$ cat src/rtl/wb_write_ctrl.sv
// Writeback write-port controller: ALU/load arbitration, load FIFO, r0 suppression, pending scoreboard.
// Optional WB_LD_BYPASS_EN: a load may skip an empty FIFO when the ALU is idle.
module wb_write_ctrl #(
    parameter int unsigned DEPTH      = 4,
    parameter int unsigned STARVE_LIM = 3
) (
    input  logic                     Clk,
    input  logic                     Rst,
    input  logic                     Alu_valid,
    input  logic [4:0]               Alu_rd,
    input  logic [31:0]              Alu_data,
    output logic                     Alu_ready,
    input  logic                     Ld_valid,
    input  logic [4:0]               Ld_rd,
    input  logic [31:0]              Ld_data,
    output logic                     Ld_ready,
    output logic [31:0]              D,
    output logic [31:0]              En,
    output logic [31:0]              Pending,
    output logic [$clog2(DEPTH):0]   Ld_count
);

    localparam int unsigned AW = $clog2(DEPTH);
    localparam int unsigned CW = AW + 1;
    localparam int unsigned SW = (STARVE_LIM < 2) ? 1 : $clog2(STARVE_LIM + 1);

    logic [4:0]       mem_rd_q   [DEPTH];
    logic [31:0]      mem_data_q [DEPTH];
    logic [DEPTH-1:0] live_q, live_d;
    logic [AW-1:0]    rd_ptr_q, rd_ptr_d;
    logic [AW-1:0]    wr_ptr_q, wr_ptr_d;
    logic [CW-1:0]    count_q, count_d;
    logic [SW-1:0]    starve_q, starve_d;
    logic [31:0]      en_q, en_d;
    logic [31:0]      d_q, d_d;

    logic        fifo_empty;
    logic        fifo_full;
    logic        force_drain;
    logic        pop;
    logic        push;
    logic        bypass;
    logic        issue;
    logic [4:0]  issue_rd;
    logic [31:0] issue_data;

    always_comb begin
        fifo_empty  = (count_q == '0);
        fifo_full   = (count_q == CW'(DEPTH));
        force_drain = !fifo_empty && ((starve_q == SW'(STARVE_LIM)) || fifo_full);
        Alu_ready   = !force_drain;
        Ld_ready    = !fifo_full;

        pop        = 1'b0;
        bypass     = 1'b0;
        issue      = 1'b0;
        issue_rd   = '0;
        issue_data = '0;
        starve_d   = starve_q;

        if (force_drain) begin
            pop = 1'b1;
        end else if (Alu_valid) begin
            issue      = 1'b1;
            issue_rd   = Alu_rd;
            issue_data = Alu_data;
            if (!fifo_empty) begin
                starve_d = starve_q + SW'(1);
            end
        end else if (!fifo_empty) begin
            pop = 1'b1;
        end
`ifdef WB_LD_BYPASS_EN
        else if (Ld_valid) begin
            bypass     = 1'b1;
            issue      = 1'b1;
            issue_rd   = Ld_rd;
            issue_data = Ld_data;
        end
`endif

        if (pop) begin
            issue      = 1'b1;
            issue_rd   = mem_rd_q[rd_ptr_q];
            issue_data = mem_data_q[rd_ptr_q];
        end
        if (pop || fifo_empty) begin
            starve_d = '0;
        end

        // Full blocks the push even when this cycle also pops.
        push = Ld_valid && Ld_ready && !bypass;
    end

    always_comb begin
        rd_ptr_d = pop  ? rd_ptr_q + AW'(1) : rd_ptr_q;
        wr_ptr_d = push ? wr_ptr_q + AW'(1) : wr_ptr_q;

        live_d = live_q;
        if (pop) begin
            live_d[rd_ptr_q] = 1'b0;
        end
        if (push) begin
            live_d[wr_ptr_q] = 1'b1;
        end

        unique case ({push, pop})
            2'b10:   count_d = count_q + CW'(1);
            2'b01:   count_d = count_q - CW'(1);
            default: count_d = count_q;
        endcase

        if (issue && (issue_rd != '0)) begin
            en_d = 32'(1) << issue_rd;
            d_d  = issue_data;
        end else begin
            en_d = '0;
            d_d  = d_q;
        end
    end

    always_comb begin
        Pending = '0;
        for (int unsigned i = 0; i < DEPTH; i++) begin
            if (live_q[i] && (mem_rd_q[i] != '0)) begin
                Pending = Pending | (32'(1) << mem_rd_q[i]);
            end
        end
    end

    always_ff @(posedge Clk) begin
        if (Rst) begin
            live_q   <= '0;
            rd_ptr_q <= '0;
            wr_ptr_q <= '0;
            count_q  <= '0;
            starve_q <= '0;
            en_q     <= '0;
            d_q      <= '0;
        end else begin
            live_q   <= live_d;
            rd_ptr_q <= rd_ptr_d;
            wr_ptr_q <= wr_ptr_d;
            count_q  <= count_d;
            starve_q <= starve_d;
            en_q     <= en_d;
            d_q      <= d_d;
        end
    end

    // Storage needs no reset: live_q gates every read of it.
    always_ff @(posedge Clk) begin
        if (push) begin
            mem_rd_q[wr_ptr_q]   <= Ld_rd;
            mem_data_q[wr_ptr_q] <= Ld_data;
        end
    end

    assign D        = d_q;
    assign En       = en_q;
    assign Ld_count = count_q;

endmodule

$ cat config.mk
export PLATFORM = ihp-sg13g2
export DESIGN_NAME = wb_write_ctrl
export DESIGN_NICKNAME = d
export VERILOG_FILES = /design/src/rtl/wb_write_ctrl.sv
export SDC_FILE = /design/constraint.sdc
export NUM_CORES = 1
export LEC_CHECK = 0
export BUFFER_PORTS_ARGS = -buffer_cell sg13g2_buf_2
export CORE_ASPECT_RATIO = 1.2
export CORE_UTILIZATION = 30
export CTS_CLUSTER_SIZE = 8
export DETAILED_ROUTE_END_ITERATION = 10
export PLACE_DENSITY = 0.58
export SLEW_MARGIN = 20
export SYNTH_ARGS = -nofsm -noshare
export SYNTH_HDL_FRONTEND = slang
export SYNTH_SLANG_ARGS = --single-unit
export TNS_END_PERCENT = 1
$ cat constraint.sdc
create_clock -name Clk -period 1.3 [get_ports Clk]
set_input_delay 0.195 -clock Clk [delete_from_list [all_inputs] [get_ports Clk]]
set_output_delay 0.195 -clock Clk [all_outputs]
set_load 0.01 [all_outputs]
=== Word-level counts from Yosys, hierarchy flattened ===
Memories as Yosys holds them, arrays and structs flattened. A register that Yosys moved wholly into a read port is not among the register bits.
Cells that the tools add are included.

* Muxes and demuxes: 29
* Bitwise operators: 9
* Reduce and logical (&&, ||, !) cells: 24
* Magnitude comparators: 4
* Equal/unequal tests: 4
* Add/sub/neg operators: 5
* Shifts and indexed selects: 5

{| class="wikitable"
|+ Operators by type and width
! cell !! number
|-
| 2-to-1 mux 32 bit || 7
|-
| << shifter 1 x 5 -> 32 bit (first input constant) || 5
|-
| OR 32 bit || 3
|-
| nonzero test 5 bit || 5
|-
| 2-to-1 mux 5 bit || 3
|-
| 2-to-1 mux 1 bit || 10
|-
| logical AND 1 bit || 9
|-
| 2-to-1 mux 2 bit || 4
|-
| 2-to-1 mux 4 bit || 2
|-
| adder 2 x 1 -> 2 bit (second input constant) || 3
|-
| less-than comparator 2 x 3 -> 1 bit (second input constant) || 2
|-
| one-hot mux 3 bit (2 select lines) || 1
|-
| AND 4 bit || 1
|-
| demux 1 bit (select 2 bit) || 2
|-
| == test 2 bit (second input constant) || 2
|-
| >= comparator 2 x 1 -> 1 bit (second input constant) || 2
|-
| inverter 4 bit || 1
|-
| OR 4 bit || 1
|-
| OR reduction 2 bit || 2
|-
| adder 3 x 1 -> 3 bit (second input constant) || 1
|-
| == test 3 bit (second input constant) || 1
|-
| logical NOT 1 bit || 3
|-
| logical NOT 3 bit || 1
|-
| inverter 1 bit || 3
|-
| other kinds (5) || 6
|}

* Output and inout bits: 101
* Memory bits (writable): 148
* Register bits after elaboration: 77
* Memories: 2
* Input bits: 78
* Word-level logic and storage cells: 89

{| class="wikitable"
|+ Memories
! memory !! words !! bits a word !! read ports !! clocked after Yosys merged registers in !! write ports !! RTL line !! text
|-
| mem_data_q || 4 || 32 || 1 || 1 || 1 || 28 || <nowiki>logic [31:0] mem_data_q [DEPTH];</nowiki>
|-
| mem_rd_q || 4 || 5 || 5 || 1 || 1 || 27 || <nowiki>logic [4:0] mem_rd_q [DEPTH];</nowiki>
|}

=== Longest topological paths before layout ===
Gate-level depths: netlist of run 1.
An unclocked memory read counts as a cell.

* Depth in word-level cells: 10
* Mapped depth: 10
* Gate-level depth less buffers: 5

=== Worst setup path after synthesis of run 1 ===
No wires, ideal clock.

* Path kind: register -> register
* Start: register count_q[0] (netlist: Ld_count[0])
* End: register d_q[26] (netlist: D[26])
* Library setup time: 0.122 ns
* Buffers on the path: 4
* Data arrival time: 1.257 ns
* Cell stages (with the launch flop): 10
* Data required time: 1.178 ns
* Period minus slack after synthesis: 1.379 ns
* Slack: -0.079 ns
* Cells stage by stage: dfrbpq_1 > buf_8 > or2_2 > buf_8 > nand3_1 > buf_4 > and3_1 > nor3_2 > buf_8 > mux2_1

* Word-level cells in the longest chain between the ends: 7
* Elaborated cells on any way between the ends: 16
* Those cells by class: 1 x eq/ne; 9 x mux; 6 x reduce/logical

{| class="wikitable"
|+ Ends and longest elaborated chain
! element !! RTL line !! text
|-
| start, declared || 32 || <nowiki>logic [CW-1:0] count_q, count_d;</nowiki>
|-
| start signal, assigned || 144 || <nowiki>count_q <= count_d;</nowiki>
|-
| logical NOT 3 bit or == test 3 bit (tied branches) || 48, 49 ||
|-
| 2-to-1 mux 1 bit (tied with other cells) || 70 || <nowiki>end else if (!fifo_empty) begin</nowiki>
|-
| 2-to-1 mux 1 bit or logical AND 1 bit (tied branches) || 63, 50 ||
|-
| 2-to-1 mux 1 bit or 2-to-1 mux 5 bit (tied branches) || 61 || <nowiki>if (force_drain) begin</nowiki>
|-
| 2-to-1 mux 5 bit || 82 || <nowiki>if (pop) begin</nowiki>
|-
| nonzero test 5 bit || 113 || <nowiki>if (issue && (issue_rd != '0)) begin</nowiki>
|-
| logical AND 1 bit || 113 ||
|-
| end signal, assigned || 139 || <nowiki>d_q <= '0;</nowiki>
|-
| end signal, assigned || 147 || <nowiki>d_q <= d_d;</nowiki>
|-
| end, declared || 35 || <nowiki>logic [31:0] d_q, d_d;</nowiki>
|}

Several ways; a longest one is shown, not always the timed one.
A chain may end at the register's enable or synchronous reset.

=== Final worst setup path of run 1 ===
* Start: register count_q[1] (netlist: Ld_count[1])
* End: register en_q[1] (netlist: En[1])

* Word-level cells in the longest chain between the ends: 9
* Elaborated cells on any way between the ends: 17
* Those cells by class: 1 x eq/ne; 1 x shift; 7 x mux; 1 x bitwise; 7 x reduce/logical

{| class="wikitable"
|+ Ends and longest elaborated chain
! element !! RTL line !! text
|-
| logical NOT 3 bit or == test 3 bit (tied branches) || 48, 49 ||
|-
| 2-to-1 mux 1 bit (tied with other cells) || 70 ||
|-
| 2-to-1 mux 1 bit or logical AND 1 bit (tied branches) || 63, 50 ||
|-
| 2-to-1 mux 1 bit or 2-to-1 mux 5 bit (tied branches) || 61 ||
|-
| 2-to-1 mux 5 bit || 82 ||
|-
| nonzero test 5 bit || 113 ||
|-
| logical AND 1 bit || 113 ||
|-
| inverter 1 bit (no line) || n/a ||
|-
| OR reduction 2 bit (no line) || n/a ||
|-
| end signal, assigned || 146 || <nowiki>en_q <= en_d;</nowiki>
|-
| end, declared || 34 || <nowiki>logic [31:0] en_q, en_d;</nowiki>
|}

Several ways; a longest one is shown, not always the timed one.

==> results of run 1 <==
==> flip-flops by register name (all words and copies together), names as in the netlist, 3 cells and up, named ones only <==
| signal | flops |
|---|---|
| D | 32 |
| En | 32 |
| Ld_count | 3 |
| live_q | 4 |
| mem_data_q | 128 |
| mem_rd_q | 20 |
==> logic make-up after synthesis <==
logic type | share of synthesized area
and+or+nand+nor | 0.126
AOI/OAI and AO/OA | 0.0648
buffers and inverters | 0.0554
DFF | 0.528
muxes | 0.221
other | 0.000690
xor gates and xnor gates | 0.00345
==> stage by stage <==
stage	utilization	TNS [ns]
after floorplan	-	-1.13
after global placement	0.363	-5.40
after detailed placement	0.363	-5.57
after CTS	0.399	-4.62
after global routing	0.406	-12.18
final	0.406	-3.71
==> per-layer routing <==
layer,share of wire,up-vias
Metal3,0.44,160
Metal2,0.54,4011
Metal1,-,4661
Metal5,0.000084,-
Metal4,0.018,3
==> layout by cell type (no fill, tap or decap), types with 6 or more instances in the layout <==
cell,instances
a21o_1,7
a21oi_1,41
a221oi_1,17
a22oi_1,35
and2_1,10
and2_2,9
buf_1,85
buf_16,48
buf_2,218
buf_4,21
buf_8,45
dfrbpq_1,207
dfrbpq_2,20
inv_1,16
inv_2,6
mux2_1,179
mux4_1,37
nand2_1,67
nand2_2,10
nand3_1,43
nor2_1,14
nor2_2,21
nor2b_1,38
nor2b_2,7
nor3_1,16
nor3_2,17
nor4_1,11
o21ai_1,26
tiehi,227
==> area by class of cell <==
type                            instances  area [µm²]
Clock buffer                           42        1910
Fill cell                            4199       41200
Inverter                               22         131
Multi-Input combinational cell        649        9070
Sequential cell                       227       11200
Tie cell                              229        1660
Timing Repair Buffer                  375        4230
==> worst reg2reg max path, delay by kind of cell (launching register included) <==
| family | cells | stage delay (ns) |
|---|---|---|
| compound gates | 2 | 0.31 |
| flops | 1 | 0.20 |
| buf+inv | 3 | 0.35 |
| simple gates | 3 | 0.39 |
==> worst max path at each step <==
stage                start  endpoint
3_5_place_dp   Ld_count[1]     En[9]
3_3_place_gp   Ld_count[1]     D[19]
6_report       Ld_count[1]     En[1]
5_1_grt          flip-flop     D[19]
2_1_floorplan    flip-flop     D[26]
4_1_cts          flip-flop     D[19]
==> power breakdown <==
part           switching [mW]  internal, mW
clock                    2.23          4.70
combinational            2.75          3.95
sequential              0.764          12.0
total                    5.75          20.6
==> repair_timing <==
item                                    4_1_cts  5_1_grt
endpoints found under the setup margin      110      216
gates cloned                                  0        0
pin swaps                                    24       29
setup buffers                                 8        8
resized for setup                           121       66
==> results by group, run 1 <==
Min path
  • Worst hold-check path type: input port to flip-flop
  • Min-Delay Startpoint: Ld_rd[2]
  • Hold Path End: mem_rd_q[0][2]
  • Hold Path Depth: 3

Place
  • GP Congestion: 0.515
  • Port Buffers: 177
  • Worst slack, placed: -0.155 ns
  • Area after DPL: 25200 µm²
  • Placed insts: 1486
  • Hpwl dp: 37.8 mm

Logic synthesis
  • Largest area contributor in the netlist: dfrbpq_1
  • Cell variety after synth: 39
  • Avg Synthesized Cell Area: 21.1 µm²
  • Mapped Cells: 999
  • Cell area after synthesis: 21100 µm²
  • Most frequent cell after synthesis: dfrbpq_1
  • Seq/Total Area, Yosys: 0.528
  • Share of the synthesized area in the top cell type: 0.528
  • YS warnings: 1
  • List of most frequent post-synthesis cells: dfrbpq_1, mux2_1, nand2_1
  • Main area contributors after synthesis: dfrbpq_1, mux2_1, mux4_1
  • Predominant post-synthesis flop cell: dfrbpq_1
  • Number of synthesized register bits: 227

Die
  • I/O pin cnt: 179
  • Initial Util: 0.303
  • Die Y: 325 µm
  • Core area: 69400 µm²
  • Full die area: 90000 µm²
  • Width of the die: 277 µm
  • Rows: 76
  • N_taps: 0

STA
  • Final min period: 1.40 ns
  • Hold_ws: 0.129 ns
  • RSZ-0062 raised after global routing: yes
  • Final Setup Violations: 68
  • Slew @ Worst Pin: 0.246 ns
  • Final period utilization: 1.08
  • Max-slew violations: 0
  • FMAX: 713 MHz
  • Final hold vios: 0
  • Max-fanout violation count: 0
  • Min setup slack post-route: -0.103 ns
  • Slew margin rel.: 0.902
  • Clock skew: 0.00705 ns

Worst setup path
  • CP delay by family, top: simple AND/OR/NAND/NOR gates
  • Worst R2R Start: Ld_count[1]
  • R2R setup slack: -0.10 ns
  • CP endpoint kind: flip-flop
  • Critical Path Start Type: flip-flop
  • CP max stage cell: dfrbpq_2
  • Crit path max fanout: 8
  • Worst reg2reg path depth: 8
  • Critical path depth: 8
  • CP max stage delay: 0.20 ns
  • Crit path buf inv count: 3
  • Req. time, crit path: 1.41 ns
  • Worst path arrival time: 1.52 ns
  • CP cell instances: or2_2 -> a221oi_1 -> buf_2 -> buf_4 -> and2_1 -> a22oi_1 -> buf_1 -> nor4_1
  • Crit path kind: flip-flop to flip-flop
  • FF-to-FF End: En[1]

Route
  • WL per Instance: 30.8 µm
  • Wire length on Metal3: 20.9 mm
  • First-pass DRT Iterations: 5
  • Residual DRC count: 0
  • Wire length on Metal4: 838 µm
  • Vias per Instance: 5.72
  • Post-DRT Antenna Nets: 0
  • DR vias: 8835
  • Initial DRC Count: 413
  • Routed wire length: 47.6 mm
  • Wire length on Metal2: 25.8 mm

Power
  • P per Cell Area: 936 nW/µm²
  • Leakage: 2770 nW
  • Total power: 26.4 mW
  • Worst vdd ir: 16700 µV

GRT
  • Antenna violations before repair: 0
  • Largest net degree at the start of global routing: 9
  • Global-route wire length before repair: 71.1 mm
  • Routing usage on Metal4: 0.000615
  • Metal3 usage in global routing: 0.110
  • GRT Resource Usage Total: 0.0689
  • GRT busiest layer: Metal2
  • Number of global-route vias before repair: 9505
  • GR Layer Usage Metal2: 0.171
  • Overflow after GRT: 0

Cells and area
  • Syn-to-layout area delta: 33.8%
  • Fin nets: 1620
  • Fin cells: 1544
  • Diodes inserted: 0
  • Share of layout cells above drive strength 1: 0.286
  • Post-route cell area: 28200 µm²

CTS
  • Clock Latency Late Sink: 0.26 ns
  • CTS tree: done
  • CTS Root Cell: buf_16
  • Clock sinks: 227
  • CTS Hold Bufs: 0
  • CTS max path bufs: 3
  • Max H-tree Level: 3
  • Clock-pin slew on the worst setup and hold paths: 0.03 ns
  • CTS Buf Count: 38

Status
  • Status: finished, violations left
  • Failing checks: negative setup slack

Flow run
  • Max Cap Viol: 0
Note: power is estimated with default switching activity, not from simulation.
==> run 2: changes to the inputs <==
REMOVE_ABC_BUFFERS = 1   (was not set)
==> run 2 against run 1 <==
The run still ends with negative setup slack unresolved. Routed wire length fell by 2.8%. Critical path type unchanged. Die area is the same. Flip-flop and latch count stayed put.
==> results by group, run 2 (synthesized netlist as in run 1, its figures left out) <==
Status
  • Status: finished, violations left
  • Failing checks: negative setup slack

Route
  • Vias per Instance: 5.70 (-0.34%)
  • DR vias: 8782 (-0.60%)
  • Initial DRC Count: 393 (-4.8%)
  • WL per Instance: 30.0 µm (-2.5%)
  • Post-DRT Antenna Nets: 0 (unchanged)
  • Residual DRC count: 0 (unchanged)
  • First-pass DRT Iterations: 5 (unchanged)
  • Routed wire length: 46.3 mm (-2.8%)

Power
  • Leakage: 2790 nW (+0.52%)
  • P per Cell Area: 936 nW/µm² (about the same)
  • Worst vdd ir: 9820 µV (-41%)
  • Total power: 26.0 mW (-1.5%)

CTS
  • CTS max path bufs: 3 (unchanged)
  • CTS Root Cell: buf_16
  • CTS Buf Count: 38 (unchanged)
  • Clock-pin slew on the worst setup and hold paths: 0.02 ns (about the same)
  • CTS tree: done
  • Max H-tree Level: 3 (unchanged)
  • Clock Latency Late Sink: 0.25 ns (about the same)
  • Clock sinks: 227 (unchanged)

Die
  • Core area: 69400 µm² (unchanged)
  • Full die area: 90000 µm² (unchanged)
  • I/O pin cnt: 179 (unchanged)
  • Rows: 76 (unchanged)
  • Die Y: 325 µm (unchanged)
  • Width of the die: 277 µm (unchanged)
  • Initial Util: 0.303 (unchanged)
  • N_taps: 0 (unchanged)

Worst setup path
  • Crit path buf inv count: 3 (unchanged)
  • Critical path depth: 8 (unchanged)
  • Crit path kind: flip-flop to flip-flop
  • Critical Path Start Type: flip-flop
  • CP cell instances: buf_8 -> mux4_1 -> nor2_2 -> a221oi_1 -> nor3_2 -> buf_8 -> buf_8 -> mux2_1
  • Req. time, crit path: 1.43 ns (+0.02 ns)
  • Worst reg2reg path depth: 8 (unchanged)
  • FF-to-FF End: D[13]
  • CP max stage delay: 0.26 ns (+0.06 ns)
  • Crit path max fanout: 8 (unchanged)
  • R2R setup slack: -0.11 ns (about the same)
  • CP max stage cell: mux4_1
  • Most used cell, CP: buf_8
  • Worst path arrival time: 1.54 ns (+0.02 ns)
  • CP endpoint kind: flip-flop
  • CP delay by family, top: multiplexers

Cells and area
  • Diodes inserted: 0 (unchanged)
  • Most common cell after layout, fill and taps aside: tiehi
  • Syn-to-layout area delta: 31.7%
  • Fin cells: 1540 (-0.26%)
  • Biggest register: mem_data_q
  • Most frequent cells in the layout: tiehi, buf_2, dfrbpq_1
  • Layout fillers: 4238 (+0.93%)
  • Share of layout cells above drive strength 1: 0.251 (-0.0343)
  • Fin nets: 1616 (-0.25%)
  • Max reg flops: 128 (unchanged)

Place
  • GP Congestion: 0.522 (+1.3%)
  • Hpwl dp: 36.8 mm (-2.6%)
  • Port Buffers: 177 (unchanged)
  • Placed insts: 1495 (+0.61%)
  • Worst slack, placed: -0.134 ns (+0.0201 ns)

Min path
  • Hold Path Depth: 3 (unchanged)
  • Worst hold-check path type: input port to flip-flop
  • Min-Delay Startpoint: Ld_rd[2]
  • Hold Path End: mem_rd_q[0][2]

STA
  • Min setup slack post-route: -0.111 ns (-0.00780 ns)
  • Final period utilization: 1.09 (+0.00600)
  • Clock skew: 0.00687 ns (-0.000170 ns)
  • Max-fanout violation count: 0 (unchanged)
  • Final Setup Violations: 64 (-5.9%)
  • RSZ-0062 raised after global routing: yes
  • FMAX: 709 MHz (-0.55%)
  • Final hold vios: 0 (unchanged)
  • Final min period: 1.41 ns (+0.00780 ns)
  • Slew margin rel.: 0.868 (-0.0335)
  • Max-slew violations: 0 (unchanged)
  • Slew @ Worst Pin: 0.330 ns (+0.0841 ns)

GRT
  • Global-route wire length before repair: 69.5 mm (-2.2%)
  • Overflow after GRT: 0 (unchanged)
  • Antenna violations before repair: 0 (unchanged)
  • GRT Resource Usage Total: 0.0668 (-0.00211)
  • Largest net degree at the start of global routing: 9 (unchanged)
  • Number of global-route vias before repair: 9423 (-0.86%)

Flow run
  • Max Cap Viol: 0 (unchanged)
## run 2: cell count changes in the layout (fill, tap and decap cells not counted), sizes merged
cell  before  now
buf      417  413
## run 2: timing repair
item,4_1_cts,5_1_grt
endpoints found under the setup margin,183,208
pin swaps,21,4
endpoints found under the hold margin,0,0
cloned,0,0
setup buffers,1,2
hold buffers,0,0
resized for setup,100,4
## run 2: layout make-up
class	instances	area, µm²	share of cell area
repair buffers	371	3960	0.143
multi-input cells	649	8930	0.322
inverters	22	129	0.00465
flip-flops and latches	227	11100	0.402
clock buffers	42	1910	0.0687
tie cells	229	1660	0.0599
## run 2: power by group
group,switching (mW),internal (mW)
Sequential,0.668,11.9
Combinational,2.77,3.67
Clock,2.20,4.70
## run 2: routing by layer
metal   routed length (µm)  global-route usage
Metal4                1120             0.00194
Metal3               20600               0.109
Metal5                   0                   0
Metal2               24500               0.160
## run 2: worst max-delay path by stage
stage                    from  endpoint  slack, ns
floorplan           flip-flop      D[0]      -1.75
global route        flip-flop     D[29]      -0.21
finish              flip-flop     D[13]      -0.11
CTS                 flip-flop     D[24]      -0.14
detailed placement  flip-flop     D[24]      -0.13
global placement    flip-flop     D[24]      -0.13
## run 2: tightest hold or removal path, stage by stage
cell and delay, ns:
buf_2 0.08, nand2_1 0.04, o21ai_1 0.04
## run 2: metrics by stage
stage	util	TNS, ns	area [µm²]	hold slack [ns]
after floorplan	-	-191.64	21700	0.248
after global placement	0.365	-4.43	25300	0.308
after detailed placement	0.365	-9.06	25300	0.309
after CTS	0.399	-5.79	27700	0.101
after global routing	0.400	-20.36	27700	0.120
final	0.400	-3.97	27700	0.146
